$ cat config.mk
export PLATFORM = ihp-sg13g2
export DESIGN_NAME = seg_scan
export DESIGN_NICKNAME = d
export VERILOG_FILES = /design/src/rtl/seg_scan.sv
export SDC_FILE = /design/constraint.sdc
export NUM_CORES = 1
export LEC_CHECK = 0
export ABC_AREA = 1
export BUFFER_PORTS_ARGS = -buffer_cell sg13g2_buf_4
export CAP_MARGIN = 20
export CORE_ASPECT_RATIO = 0.7
export CORE_MARGIN = 20
export CORE_UTILIZATION = 50
export DETAILED_ROUTE_END_ITERATION = 16
export GPL_ROUTABILITY_DRIVEN = 0
export GPL_TIMING_DRIVEN = 0
export PLACE_DENSITY_LB_ADDON = 0.05
export SLEW_MARGIN = 30
export SYNTH_ARGS = -nofsm -noshare
export SYNTH_HDL_FRONTEND = slang
export SYNTH_SLANG_ARGS = --single-unit
$ cat constraint.sdc
create_clock -name clk -period 1.6 [get_ports clk]
set_input_delay 0.16 -clock clk [delete_from_list [all_inputs] [get_ports clk]]
set_output_delay 0.16 -clock clk [all_outputs]
set_load 0.03 [all_outputs]
$ cat src/rtl/seg_scan.sv
// rtl/seg_scan.sv - 4-digit multiplexed 7-segment scanner with per-frame digit snapshot
// Slots run mX, mU, sX, sU; each slot is a dead-time BLANK phase followed by an ACTIVE phase.
module seg_scan #(
   parameter int CLK_HZ     = 50000000,
   parameter int SCAN_HZ    = 1000,
   parameter int BLANK_CYC  = 500,
   parameter bit ACTIVE_LOW = 1'b1
) (
   input  logic       clk,
   input  logic       reset,
   input  logic [3:0] dis_mx_i,
   input  logic [3:0] dis_mu_i,
   input  logic [3:0] dis_sx_i,
   input  logic [3:0] dis_su_i,
   input  logic       sec_tick_i,
   input  logic       blank_lz_i,
   output logic [6:0] seg_o,
   output logic       dp_o,
   output logic [3:0] an_o
);

   localparam int DIV     = CLK_HZ / SCAN_HZ;
   localparam int ACT_CYC = DIV - BLANK_CYC;
   localparam int CW      = (DIV > 1) ? $clog2(DIV) : 1;

   localparam logic [CW-1:0] BLANK_LAST = CW'(BLANK_CYC - 1);
   localparam logic [CW-1:0] ACT_LAST   = CW'(ACT_CYC - 1);
   localparam logic [CW-1:0] CNT_ONE    = CW'(1);

   localparam logic [6:0] SEG_OFF = {7{ACTIVE_LOW}};
   localparam logic [3:0] AN_OFF  = {4{ACTIVE_LOW}};
   localparam logic       DP_OFF  = ACTIVE_LOW;

   typedef enum logic {
      ST_BLANK,
      ST_ACTIVE
   } phase_e;

   phase_e        phase_q;
   logic [1:0]    idx_q;
   logic [CW-1:0] cnt_q;

   logic [3:0] mx_q, mu_q, sx_q, su_q;
   logic [3:0] mx_d, mu_d, sx_d, su_d;
   logic       colon_q, colon_d;
   logic       colon_sh_q, colon_sh_d;
   logic       blz_q, blz_d;

   logic [6:0] seg_q, seg_d;
   logic       dp_q, dp_d;
   logic [3:0] an_q, an_d;

   logic       blank_end;
   logic       active_end;
   logic       snap;
   logic [1:0] idx_nx;
   logic [3:0] digit;
   logic       lit;

   function automatic logic [6:0] seg_pattern(input logic [3:0] d);
      logic [6:0] p;
      case (d)
         4'd0:    p = 7'h3F;
         4'd1:    p = 7'h06;
         4'd2:    p = 7'h5B;
         4'd3:    p = 7'h4F;
         4'd4:    p = 7'h66;
         4'd5:    p = 7'h6D;
         4'd6:    p = 7'h7D;
         4'd7:    p = 7'h07;
         4'd8:    p = 7'h7F;
         4'd9:    p = 7'h6F;
         default: p = 7'h40;
      endcase
      return p;
   endfunction

   // idx names the slot that just finished; it advances as the next slot goes ACTIVE.
   always_comb begin
      blank_end  = (phase_q == ST_BLANK) && (cnt_q == BLANK_LAST);
      active_end = (phase_q == ST_ACTIVE) && (cnt_q == ACT_LAST);
      idx_nx     = idx_q + 2'd1;
      snap       = blank_end && (idx_nx == 2'd0);

      mx_d       = snap ? dis_mx_i   : mx_q;
      mu_d       = snap ? dis_mu_i   : mu_q;
      sx_d       = snap ? dis_sx_i   : sx_q;
      su_d       = snap ? dis_su_i   : su_q;
      blz_d      = snap ? blank_lz_i : blz_q;
      colon_sh_d = snap ? colon_q    : colon_sh_q;
      colon_d    = colon_q ^ sec_tick_i;

      case (idx_nx)
         2'd0:    digit = mx_d;
         2'd1:    digit = mu_d;
         2'd2:    digit = sx_d;
         default: digit = su_d;
      endcase
      lit = !((idx_nx == 2'd0) && blz_d && (mx_d == 4'd0));

      seg_d = seg_q;
      dp_d  = dp_q;
      an_d  = an_q;
      if (blank_end) begin
         if (lit) begin
            an_d  = (4'b1000 >> idx_nx) ^ AN_OFF;
            seg_d = seg_pattern(digit) ^ SEG_OFF;
            dp_d  = ((idx_nx == 2'd1) && colon_sh_d) ^ DP_OFF;
         end else begin
            an_d  = AN_OFF;
            seg_d = SEG_OFF;
            dp_d  = DP_OFF;
         end
      end else if (active_end) begin
         an_d  = AN_OFF;
         seg_d = SEG_OFF;
         dp_d  = DP_OFF;
      end
   end

   always_ff @(posedge clk or posedge reset) begin
      if (reset) begin
         phase_q    <= ST_BLANK;
         idx_q      <= 2'd3;
         cnt_q      <= '0;
         mx_q       <= 4'd0;
         mu_q       <= 4'd0;
         sx_q       <= 4'd0;
         su_q       <= 4'd0;
         blz_q      <= 1'b0;
         colon_q    <= 1'b0;
         colon_sh_q <= 1'b0;
         seg_q      <= SEG_OFF;
         dp_q       <= DP_OFF;
         an_q       <= AN_OFF;
      end else begin
         mx_q       <= mx_d;
         mu_q       <= mu_d;
         sx_q       <= sx_d;
         su_q       <= su_d;
         blz_q      <= blz_d;
         colon_q    <= colon_d;
         colon_sh_q <= colon_sh_d;
         seg_q      <= seg_d;
         dp_q       <= dp_d;
         an_q       <= an_d;
         case (phase_q)
            ST_BLANK: begin
               if (blank_end) begin
                  phase_q <= ST_ACTIVE;
                  idx_q   <= idx_nx;
                  cnt_q   <= '0;
               end else begin
                  cnt_q <= cnt_q + CNT_ONE;
               end
            end
            default: begin
               if (active_end) begin
                  phase_q <= ST_BLANK;
                  cnt_q   <= '0;
               end else begin
                  cnt_q <= cnt_q + CNT_ONE;
               end
            end
         endcase
      end
   end

   assign seg_o = seg_q;
   assign dp_o  = dp_q;
   assign an_o  = an_q;

endmodule

==> summary.md, run 1 <==
| Metric | Value |
|---|---|
| Avg WL per Cell | 21.6 µm |
| CTS tree | built |
| Routed wire length | 7.87 mm |
| Layout area overhead | 23.9% |
| Antenna violations before repair | 0 |
| DR vias | 1989 |
| Fin. max-slew vios | 0 |
| WP data arrival | 1.77 ns |
| Non-Filler Instances | 364 |
| Worst skew pair latency | 0.23 ns |
| Pin count of the biggest net entering global routing | 9 |
| Mapped Avg Cell Area | 16.2 µm² |
| Pre-Repair DR Iteration Count | 4 |
| Chip width | 152 µm |
| Slowest stage delay, CP | 0.21 ns |
| DR vias/cell | 5.46 |
| # fillers | 441 |
| Yosys reg bits | 50 |
| WL Metal4 | 190 µm |
| Max-fanout violation count | 0 |
| CTS Buf Count | 9 |
| Worst-path clk slew | 0.05 ns |
| Status | complete, but fails checks |
| Total core area | 8460 µm² |
| P_leak | 0.216 µW |
| Power Total | 2220 µW |
| Number of global-route vias before repair | 2143 |
| Syn Inst Count | 273 |
| Fin crit share | 1.03 |
| Initial core utilization | 0.522 |
| CP top delay family | simple AND/OR/NAND/NOR gates |
| H-tree levels | 3 |
| Area share of the largest cell type after synthesis | 0.555 |
| # Taps | 0 |
| Worst vdd ir | 13.3 mV |
| Hold WS | 0.0611 ns |
| Nets | 380 |
| Pwr dens | 406 nW/µm² |
| Violated checks | setup timing |
| First-pass GRT wire length | 12.8 mm |
| Fin. Hold Viols | 0 |
| Synth Cell Area | 4410 µm² |
| Metal3 WL | 3.92 mm |
| Metal2 wire length | 3.72 mm |
| Top post-synthesis cells by area | dfrbpq_1 (56%), nand2_1 (8.2%), nand3_1 (5.6%) |
| CTS max path bufs | 2 |
| Root Driver | buf_4 |
| Worst-margin pin slew | 0.242 ns |
| Synth cell types | 25 |
| Io pins | 32 |
| Relative slew margins | 0.903 |
| Layout cell share with drive strength beyond 1 | 0.247 |
| Critical Path Start Type | flop |
| Final core occ | 0.646 |
| Syn_nets | 293 |
| Sequential-to-total area share from yosys stat | 0.555 |
| Type of the worst setup path | reg -> reg |
| Post-DRT Antenna Nets | 0 |
| Port bufs | 31 |
| Critical-path maximum fanout | 7 |
| Multi-input gate area | 1750 µm² |
| Cell Chain, Critical Path | nand2_2 > nor2_2 > nor2b_2 > nand3_1 > buf_4 > buf_16 > nand2_2 > o21ai_1 > nand2_1 > nand3_1 > buf_1 > a21oi_2 > nand3_1 > nand2_1 > nand2_1 |
| CP Buf/Inv Count | 3 |
| Register area | 2470 µm² |
| N_diodes | 0 |
| DP Cell Count | 318 |
| Setup WS pre-CTS | -0.190 ns |
| Final WS setup | -0.0542 ns |
| Remaining DRCs | 0 |
| Worst Path Required | 1.72 ns |
| GRT Total Usage | 0.0622 |
| Synth warn | 1 |
| Die area | 18100 µm² |
| Crit-path slowest cell | dfrbpq_2 |
| Minimum clock period | 1.65 ns |
| Critical Path Sink Type | flop |
| HPWL after DPL | 5.67 mm |
| RSZ-0062 raised after global routing | true |
| CTS Sinks | 50 |
| Final setup fails | 6 |
| Overflow after GRT | 0 |
| Dominant cell type by area after synthesis | dfrbpq_1 |
| Row count | 20 |
| DR top layer | Metal5 |
| Max_cap viols | 0 |
| Die Height | 119 µm |
| FMAX | 0.605 GHz |
| Initial DRC count | 70 |
| Clock skew | 0.00597 ns |
| Type of the worst min-delay path | in -> reg |
==> layout make-up <==
class | count | area share
clock inverter | 6 | 0.00598
clock buffer | 9 | 0.0239
sequential | 50 | 0.452
buffer | 4 | 0.00664
timing repair buffer | 76 | 0.150
multi-input combinational | 178 | 0.320
inverter | 41 | 0.0418
==> stage by stage <==
step | TNS (ns) | instance area, µm²
floorplan | 0 | 4410
global placement | -1.91 | 4860
detailed placement | -1.09 | 4960
CTS | -0.0149 | 5310
global route | -1.14 | 5460
finish | -0.241 | 5460
==> cell usage in the layout, fill, tap and decap left out <==
master and count:
and3_1 2, a21oi_1 5, nand3_1 27, nand3b_1 1, nand2_2 12, buf_16 1, nor2_1 17, inv_1 44
xor2_1 4, nand2_1 44, nor2b_1 1, buf_2 2, nand2b_1 3, a21o_1 1, mux2_1 12, nor4_1 1
xnor2_1 4, and2_1 2, inv_2 3, o21ai_1 13, dfrbpq_2 12, nor2_2 15, buf_4 41, a21oi_2 2
nor3_1 6, nand4_1 4, nor2b_2 2, buf_1 45, dfrbpq_1 38
==> layer usage <==
| metal | track usage | vias to the layer above |
|---|---|---|
| Metal5 | 0 | - |
| Metal4 | 0 | 5 |
| Metal3 | 0.114 | 30 |
| Metal2 | 0.137 | 867 |
| Metal1 | - | 1087 |
==> what timing repair did <==
action                     4_1_cts  5_1_grt
setup buffers                   20       15
hold buffers                     0        0
pin swaps                        6       15
gates cloned                     0        0
gates resized for setup         12       19
setup endpoints to repair        9       15
==> cell families (layout without fill, tap and decap cells) <==
group / after synthesis / count (layout) / synth area share
and+or+nand+nor: 137 / 137 / 0.265
DFF: 50 / 50 / 0.555
buffers and inverters: 45 / 136 / 0.0601
AOI/OAI and AO/OA: 21 / 21 / 0.0440
muxes: 12 / 12 / 0.0494
xor gates and xnor gates: 8 / 8 / 0.0263
==> cell usage after synthesis <==
library cell	number
a21o_1	1
nand3_1	27
nand2_2	6
buf_1	3
xnor2_1	4
nor2_1	22
mux2_1	12
dfrbpq_1	50
inv_2	3
a21oi_1	7
and2_1	2
buf_4	1
o21ai_1	13
nor2b_2	2
inv_1	38
nand3b_1	1
nor2b_1	1
nand2b_1	3
nor2_2	10
nor4_1	1
nor3_1	6
xor2_1	4
nand4_1	4
and3_1	2
nand2_1	50
==> path summary, 6_finish.rpt <==
path,startpoint,endpoint,slack (ns),cells past startpoint
worst max-delay path,cnt_q[4],seg_o[3],-0.05,15
min in group asynchronous,reset,su_q[2],0.33,3
worst min-delay path,sec_tick_i,colon_q,0.06,2
worst max register to register,cnt_q[4],seg_o[3],-0.05,15
worst min register to register,colon_q,colon_q,0.28,1
max in group asynchronous,reset,cnt_q[9],0.76,5
==> state kept, by name, indices dropped and copies added, names as in the netlist, 2 cells and up <==
name   flops
cnt_q     16
seg_o      7
an_o       4
mu_q       4
mx_q       4
su_q       4
sx_q       4
idx_q      2
==> report_power, final <==
| part | switching, µW | internal [µW] |
|---|---|---|
| clock network | 278 | 219 |
| registers | 10.6 | 1650 |
| logic | 23.1 | 35.7 |
Power figures use the tool's default switching activity.
==> inputs of run 2 (changes only) <==
--- a/config.mk
+++ b/config.mk
@@ -8,12 +8,11 @@
 export ABC_AREA = 1
 export BUFFER_PORTS_ARGS = -buffer_cell sg13g2_buf_4
 export CAP_MARGIN = 20
-export CORE_ASPECT_RATIO = 0.7
 export CORE_MARGIN = 20
 export CORE_UTILIZATION = 50
 export DETAILED_ROUTE_END_ITERATION = 16
 export GPL_ROUTABILITY_DRIVEN = 0
-export GPL_TIMING_DRIVEN = 0
+export GPL_TIMING_DRIVEN = 1
 export PLACE_DENSITY_LB_ADDON = 0.05
 export SLEW_MARGIN = 30
 export SYNTH_ARGS = -nofsm -noshare
==> summary.md, run 2 (synthesized netlist as in run 1, its figures left out) <==
| Metric | Value |
|---|---|
| Status | completed |
| WP data arrival | 1.58 ns |
| Die Height | 134 µm |
| Commonest non-fill, non-tap cells in the layout | nand2_1 (43), inv_1 (43), dfrbpq_1 (41), buf_4 (41), buf_1 (35) |
| Cell Chain, Critical Path | nand2_2 > nor2_2 > nor2b_2 > nand3_1 > buf_4 > nand2_1 > nand2_2 > nand2_2 > nand3_1 > buf_2 > nand2_1 > nand2_1 > o21ai_1 > nand2_1 |
| Largest register FFs | 16 |
| Fin. max-slew vios | 0 |
| RR Endpoint | seg_o[6] |
| CTS Buf Count | 9 |
| Pre-Repair DR Iteration Count | 4 |
| # fillers | 453 |
| Io pins | 32 |
| Port bufs | 31 |
| Total core area | 8490 µm² |
| Critical-path maximum fanout | 8 |
| DR vias/cell | 5.41 |
| Initial core utilization | 0.519 |
| GRT Total Usage | 0.0584 |
| Crit path top cell by count | nand2_1 |
| R2R cell count | 14 |
| Number of global-route vias before repair | 1991 |
| Reg2Reg Setup Slack | 0.14 ns |
| Largest Register | cnt_q |
| Row count | 24 |
| Final instance area | 5330 µm² |
| Root Driver | buf_4 |
| Register area | 2470 µm² |
| Overflow after GRT | 0 |
| Type of the worst min-delay path | in -> reg |
| CTS max path bufs | 2 |
| CP top delay family | simple AND/OR/NAND/NOR gates |
| Worst vdd ir | 2.86 mV |
| CP endpoint | seg_o[6] |
| Max-fanout violation count | 0 |
| Slowest stage delay, CP | 0.21 ns |
| Critical Path Start Type | flop |
| First-pass GRT wire length | 11.6 mm |
| Fin. Hold Viols | 0 |
| Layout cell share with drive strength beyond 1 | 0.238 |
| Worst-path clk slew | 0.05 ns |
| Fin crit share | 0.912 |
| Type of the worst setup path | reg -> reg |
| Chip width | 134 µm |
| Multi-input gate area | 1730 µm² |
| CTS Sinks | 50 |
| Worst-margin pin slew | 0.238 ns |
| Antenna violations before repair | 0 |
| Final WS setup | 0.140 ns |
| RR Startpoint | cnt_q[5] |
| Die area | 17900 µm² |
| Final setup fails | 0 |
| Final core occ | 0.628 |
| Pin count of the biggest net entering global routing | 9 |
| HPWL after DPL | 5.54 mm |
| Routed wire length | 7.17 mm |
| Max_cap viols | 0 |
| Crit-path slowest cell | dfrbpq_2 |
| Nets | 369 |
| # Taps | 0 |
| H-tree levels | 3 |
| Worst skew pair latency | 0.23 ns |
| Critical Path Stages | 14 |
| Setup WS pre-CTS | 0.0606 ns |
| DP Area | 5030 µm² |
| CP Buf/Inv Count | 2 |
| Minimum clock period | 1.46 ns |
| P_leak | 0.225 µW |
| Avg WL per Cell | 20.3 µm |
| Critical Path Sink Type | flop |
| Layout area overhead | 20.8% |
| Post-DRT Antenna Nets | 0 |
| CTS tree | built |
| Initial DRC count | 76 |
| CP startpoint | cnt_q[5] |
| N_diodes | 0 |
| FMAX | 0.685 GHz |
| Remaining DRCs | 0 |
| Worst Path Required | 1.72 ns |
| Clock skew | 0.00515 ns |
| Pwr dens | 416 nW/µm² |
| DR vias | 1910 |
| Relative slew margins | 0.905 |
## run 2: cell count changes in the layout (fill, tap and decap cells not counted), sizes merged
cell	change
buf	-11
## run 2: area by class of cell
cell class | count | share of cell area
clock buffers | 9 | 0.0245
clock inverters | 6 | 0.00613
flip-flops and latches | 50 | 0.463
multi-input cells | 178 | 0.325
repair buffers | 69 | 0.138
inverters | 41 | 0.0432
## run 2: worst min-delay path by stage
stage,from,to,slack [ns],depth (start not counted)
floorplan,sec_tick_i,colon_q,0.23,1
global placement,cnt_q[1],cnt_q[1],0.27,1
detailed placement,cnt_q[1],cnt_q[1],0.27,1
CTS,sec_tick_i,colon_q,0.06,2
global route,sec_tick_i,colon_q,0.04,2
finish,sec_tick_i,colon_q,0.07,2
## run 2: timing repair
item | CTS | global route
endpoints found under the setup margin | 0 | 9
hold buffers | 0 | 0
gates resized for setup | 0 | 23
setup buffers | 0 | 10
## run 2: metrics by stage
stage	instances	total power (µW)	hold slack [ns]	setup TNS, ns
2_1_floorplan	273	1710	0.233	0
3_3_place_gp	328	1750	0.271	0
3_5_place_dp	328	1740	0.270	0
4_1_cts	343	2230	0.0611	0
5_1_grt	353	2280	0.0438	-0.00596
6_report	353	2220	0.0728	0
## run 2: report_power, final
part           switching (µW)  internal (µW)
combinational            24.2           37.1
clock                     273            219
sequential               10.8           1650
## run 2: metal layers
metal / up-vias / GRT usage / wire, µm
Metal2: 818 / 0.138 / 3670
Metal4: 0 / 0 / 95
Metal3: 24 / 0.100 / 3400
Metal1: 1068 / - / -
Metal5: - / 0 / 0
==> inputs of run 3 (changes only) <==
--- a/config.mk
+++ b/config.mk
@@ -6,7 +6,7 @@
 export NUM_CORES = 1
 export LEC_CHECK = 0
 export ABC_AREA = 1
-export BUFFER_PORTS_ARGS = -buffer_cell sg13g2_buf_4
+export BUFFER_PORTS_ARGS = -buffer_cell sg13g2_buf_2
 export CAP_MARGIN = 20
 export CORE_MARGIN = 20
 export CORE_UTILIZATION = 50
@@ -14,6 +14,7 @@
 export GPL_ROUTABILITY_DRIVEN = 0
 export GPL_TIMING_DRIVEN = 1
 export PLACE_DENSITY_LB_ADDON = 0.05
+export SETUP_SLACK_MARGIN = 0.05
 export SLEW_MARGIN = 30
 export SYNTH_ARGS = -nofsm -noshare
 export SYNTH_HDL_FRONTEND = slang
==> summary.md, run 3 (synthesized netlist as in run 1, its figures left out) <==
| Metric | Value |
|---|---|
| Layout area overhead | 19.5% |
| Power Total | 2200 µW |
| Post-Route Setup TNS | 0 ns |
| GRT Total Usage | 0.0580 |
| Worst-path clk slew | 0.05 ns |
| Overflow after GRT | 0 |
| DR vias/cell | 5.48 |
| Number of global-route vias before repair | 1977 |
| Chip width | 134 µm |
| DR vias | 1999 |
| Cell Chain, Critical Path | nand2_2 > nor2_2 > nor2b_2 > nand3_1 > buf_2 > nand2_2 > o21ai_1 > nand2_1 > nand3_1 > buf_1 > a21oi_2 > nand3_1 > nand2_1 > nand2_1 |
| Type of the worst min-delay path | in -> reg |
| # Taps | 0 |
| Pin count of the biggest net entering global routing | 9 |
| Row count | 24 |
| Total core area | 8490 µm² |
| Layout cell share with drive strength beyond 1 | 0.244 |
| Root Driver | buf_4 |
| Critical-path maximum fanout | 3 |
| Critical Path Sink Type | flop |
| P_leak | 0.228 µW |
| N_diodes | 0 |
| Pre-Repair DR Iteration Count | 4 |
| Clock skew | 0.00533 ns |
| Critical Path Start Type | flop |
| Largest register FFs | 16 |
| HPWL after DPL | 5.60 mm |
| Antenna violations before repair | 0 |
| Fin crit share | 0.949 |
| H-tree levels | 3 |
| Pwr dens | 418 nW/µm² |
| Routed wire length | 7.63 mm |
| CTS tree | built |
| Worst skew pair latency | 0.23 ns |
| Worst-margin pin slew | 0.202 ns |
| Fin. max-slew vios | 0 |
| Nets | 381 |
| Avg WL per Cell | 20.9 µm |
| Slowest stage delay, CP | 0.21 ns |
| Final setup fails | 0 |
| Max_cap viols | 0 |
| First-pass GRT wire length | 11.5 mm |
| Max-fanout violation count | 0 |
| Initial DRC count | 95 |
| Fin. Hold Viols | 0 |
| CTS Sinks | 50 |
| RSZ-0062 raised after global routing | true |
| Crit-path slowest cell | dfrbpq_2 |
| Worst vdd ir | 5.74 mV |
| FMAX | 0.659 GHz |
| Largest Register | cnt_q |
| Minimum clock period | 1.52 ns |
| Type of the worst setup path | reg -> reg |
| Commonest non-fill, non-tap cells in the layout | dfrbpq_1 (45), buf_1 (45), inv_1 (41) |
| Post-DRT Antenna Nets | 0 |
| Remaining DRCs | 0 |
| Worst Path Required | 1.72 ns |
| Port bufs | 31 |
| Relative slew margins | 0.919 |
| Die Height | 134 µm |
| Io pins | 32 |
| Die area | 17900 µm² |
| Status | completed |
| CTS max path bufs | 2 |
| CTS Buf Count | 9 |
| WP data arrival | 1.63 ns |
| Initial core utilization | 0.519 |
==> run 3: changes by cell type in the layout (fill, tap and decap cells not counted), moves of 2 or more <==
cell | before | now
buf_2 | 2 | 36
buf_4 | 41 | 9
buf_1 | 35 | 45
dfrbpq_1 | 41 | 45
dfrbpq_2 | 9 | 5
nand2_1 | 43 | 39
nand2_2 | 13 | 17
inv_1 | 43 | 41
inv_2 | 4 | 6
==> run 3: final timing paths <==
kind	slack, ns	cells past startpoint	to	start
max	0.08	14	seg_o[3]	cnt_q[4]
min	0.08	2	colon_q	sec_tick_i
max reg2reg	0.08	14	seg_o[3]	cnt_q[4]
min reg2reg	0.29	1	cnt_q[1]	cnt_q[1]
max in group asynchronous	0.91	4	an_o[1]	reset
min in group asynchronous	0.22	2	mu_q[0]	reset
==> run 3: repair_timing <==
action,4_1_cts,5_1_grt
setup buffers,2,24
pin swaps,1,17
resized for setup,1,26
endpoints found under the setup margin,8,9
hold buffers,0,0
cloned,0,0
endpoints found under the hold margin,0,0
==> run 3: worst max-delay path, delay by kind of cell (launching register included) <==
family | cells | cell delay (ns)
simple gates | 10 | 0.81
compound gates | 2 | 0.16
flops | 1 | 0.21
buf+inv | 2 | 0.24
==> run 3: final cells by class <==
class	instances	area [µm²]
Clock buffer	9	131
Clock inverter	6	32.7
Fill cell	459	3220
Inverter	41	234
Multi-Input combinational cell	178	1760
Sequential cell	50	2460
Timing Repair Buffer	81	653
==> run 3: metal layers <==
metal | wire [µm] | vias to the layer above | global-route usage
Metal5 | 0 | - | 0
Metal4 | 162 | 0 | 0
Metal3 | 3440 | 33 | 0.0977
Metal2 | 4030 | 879 | 0.139
Metal1 | - | 1087 | -
==> run 3: stage by stage <==
step | util | instance area (µm²) | hold WS, ns | cells | setup slack, ns
after floorplan | - | 4410 | 0.233 | 273 | 0.235
after global placement | 0.569 | 4830 | 0.269 | 324 | 0.0449
after detailed placement | 0.569 | 4830 | 0.270 | 324 | 0.00731
after CTS | 0.590 | 5010 | 0.0631 | 341 | 0.0623
after global routing | 0.621 | 5270 | 0.0470 | 365 | -0.0617
final | 0.621 | 5270 | 0.0776 | 365 | 0.0823
==> run 3: where the power goes <==
group / total [µW] / switching (µW) / internal [µW]
Clock: 490 / 271 / 219
Combinational: 51.0 / 24.5 / 26.4
Sequential: 1660 / 11.0 / 1650
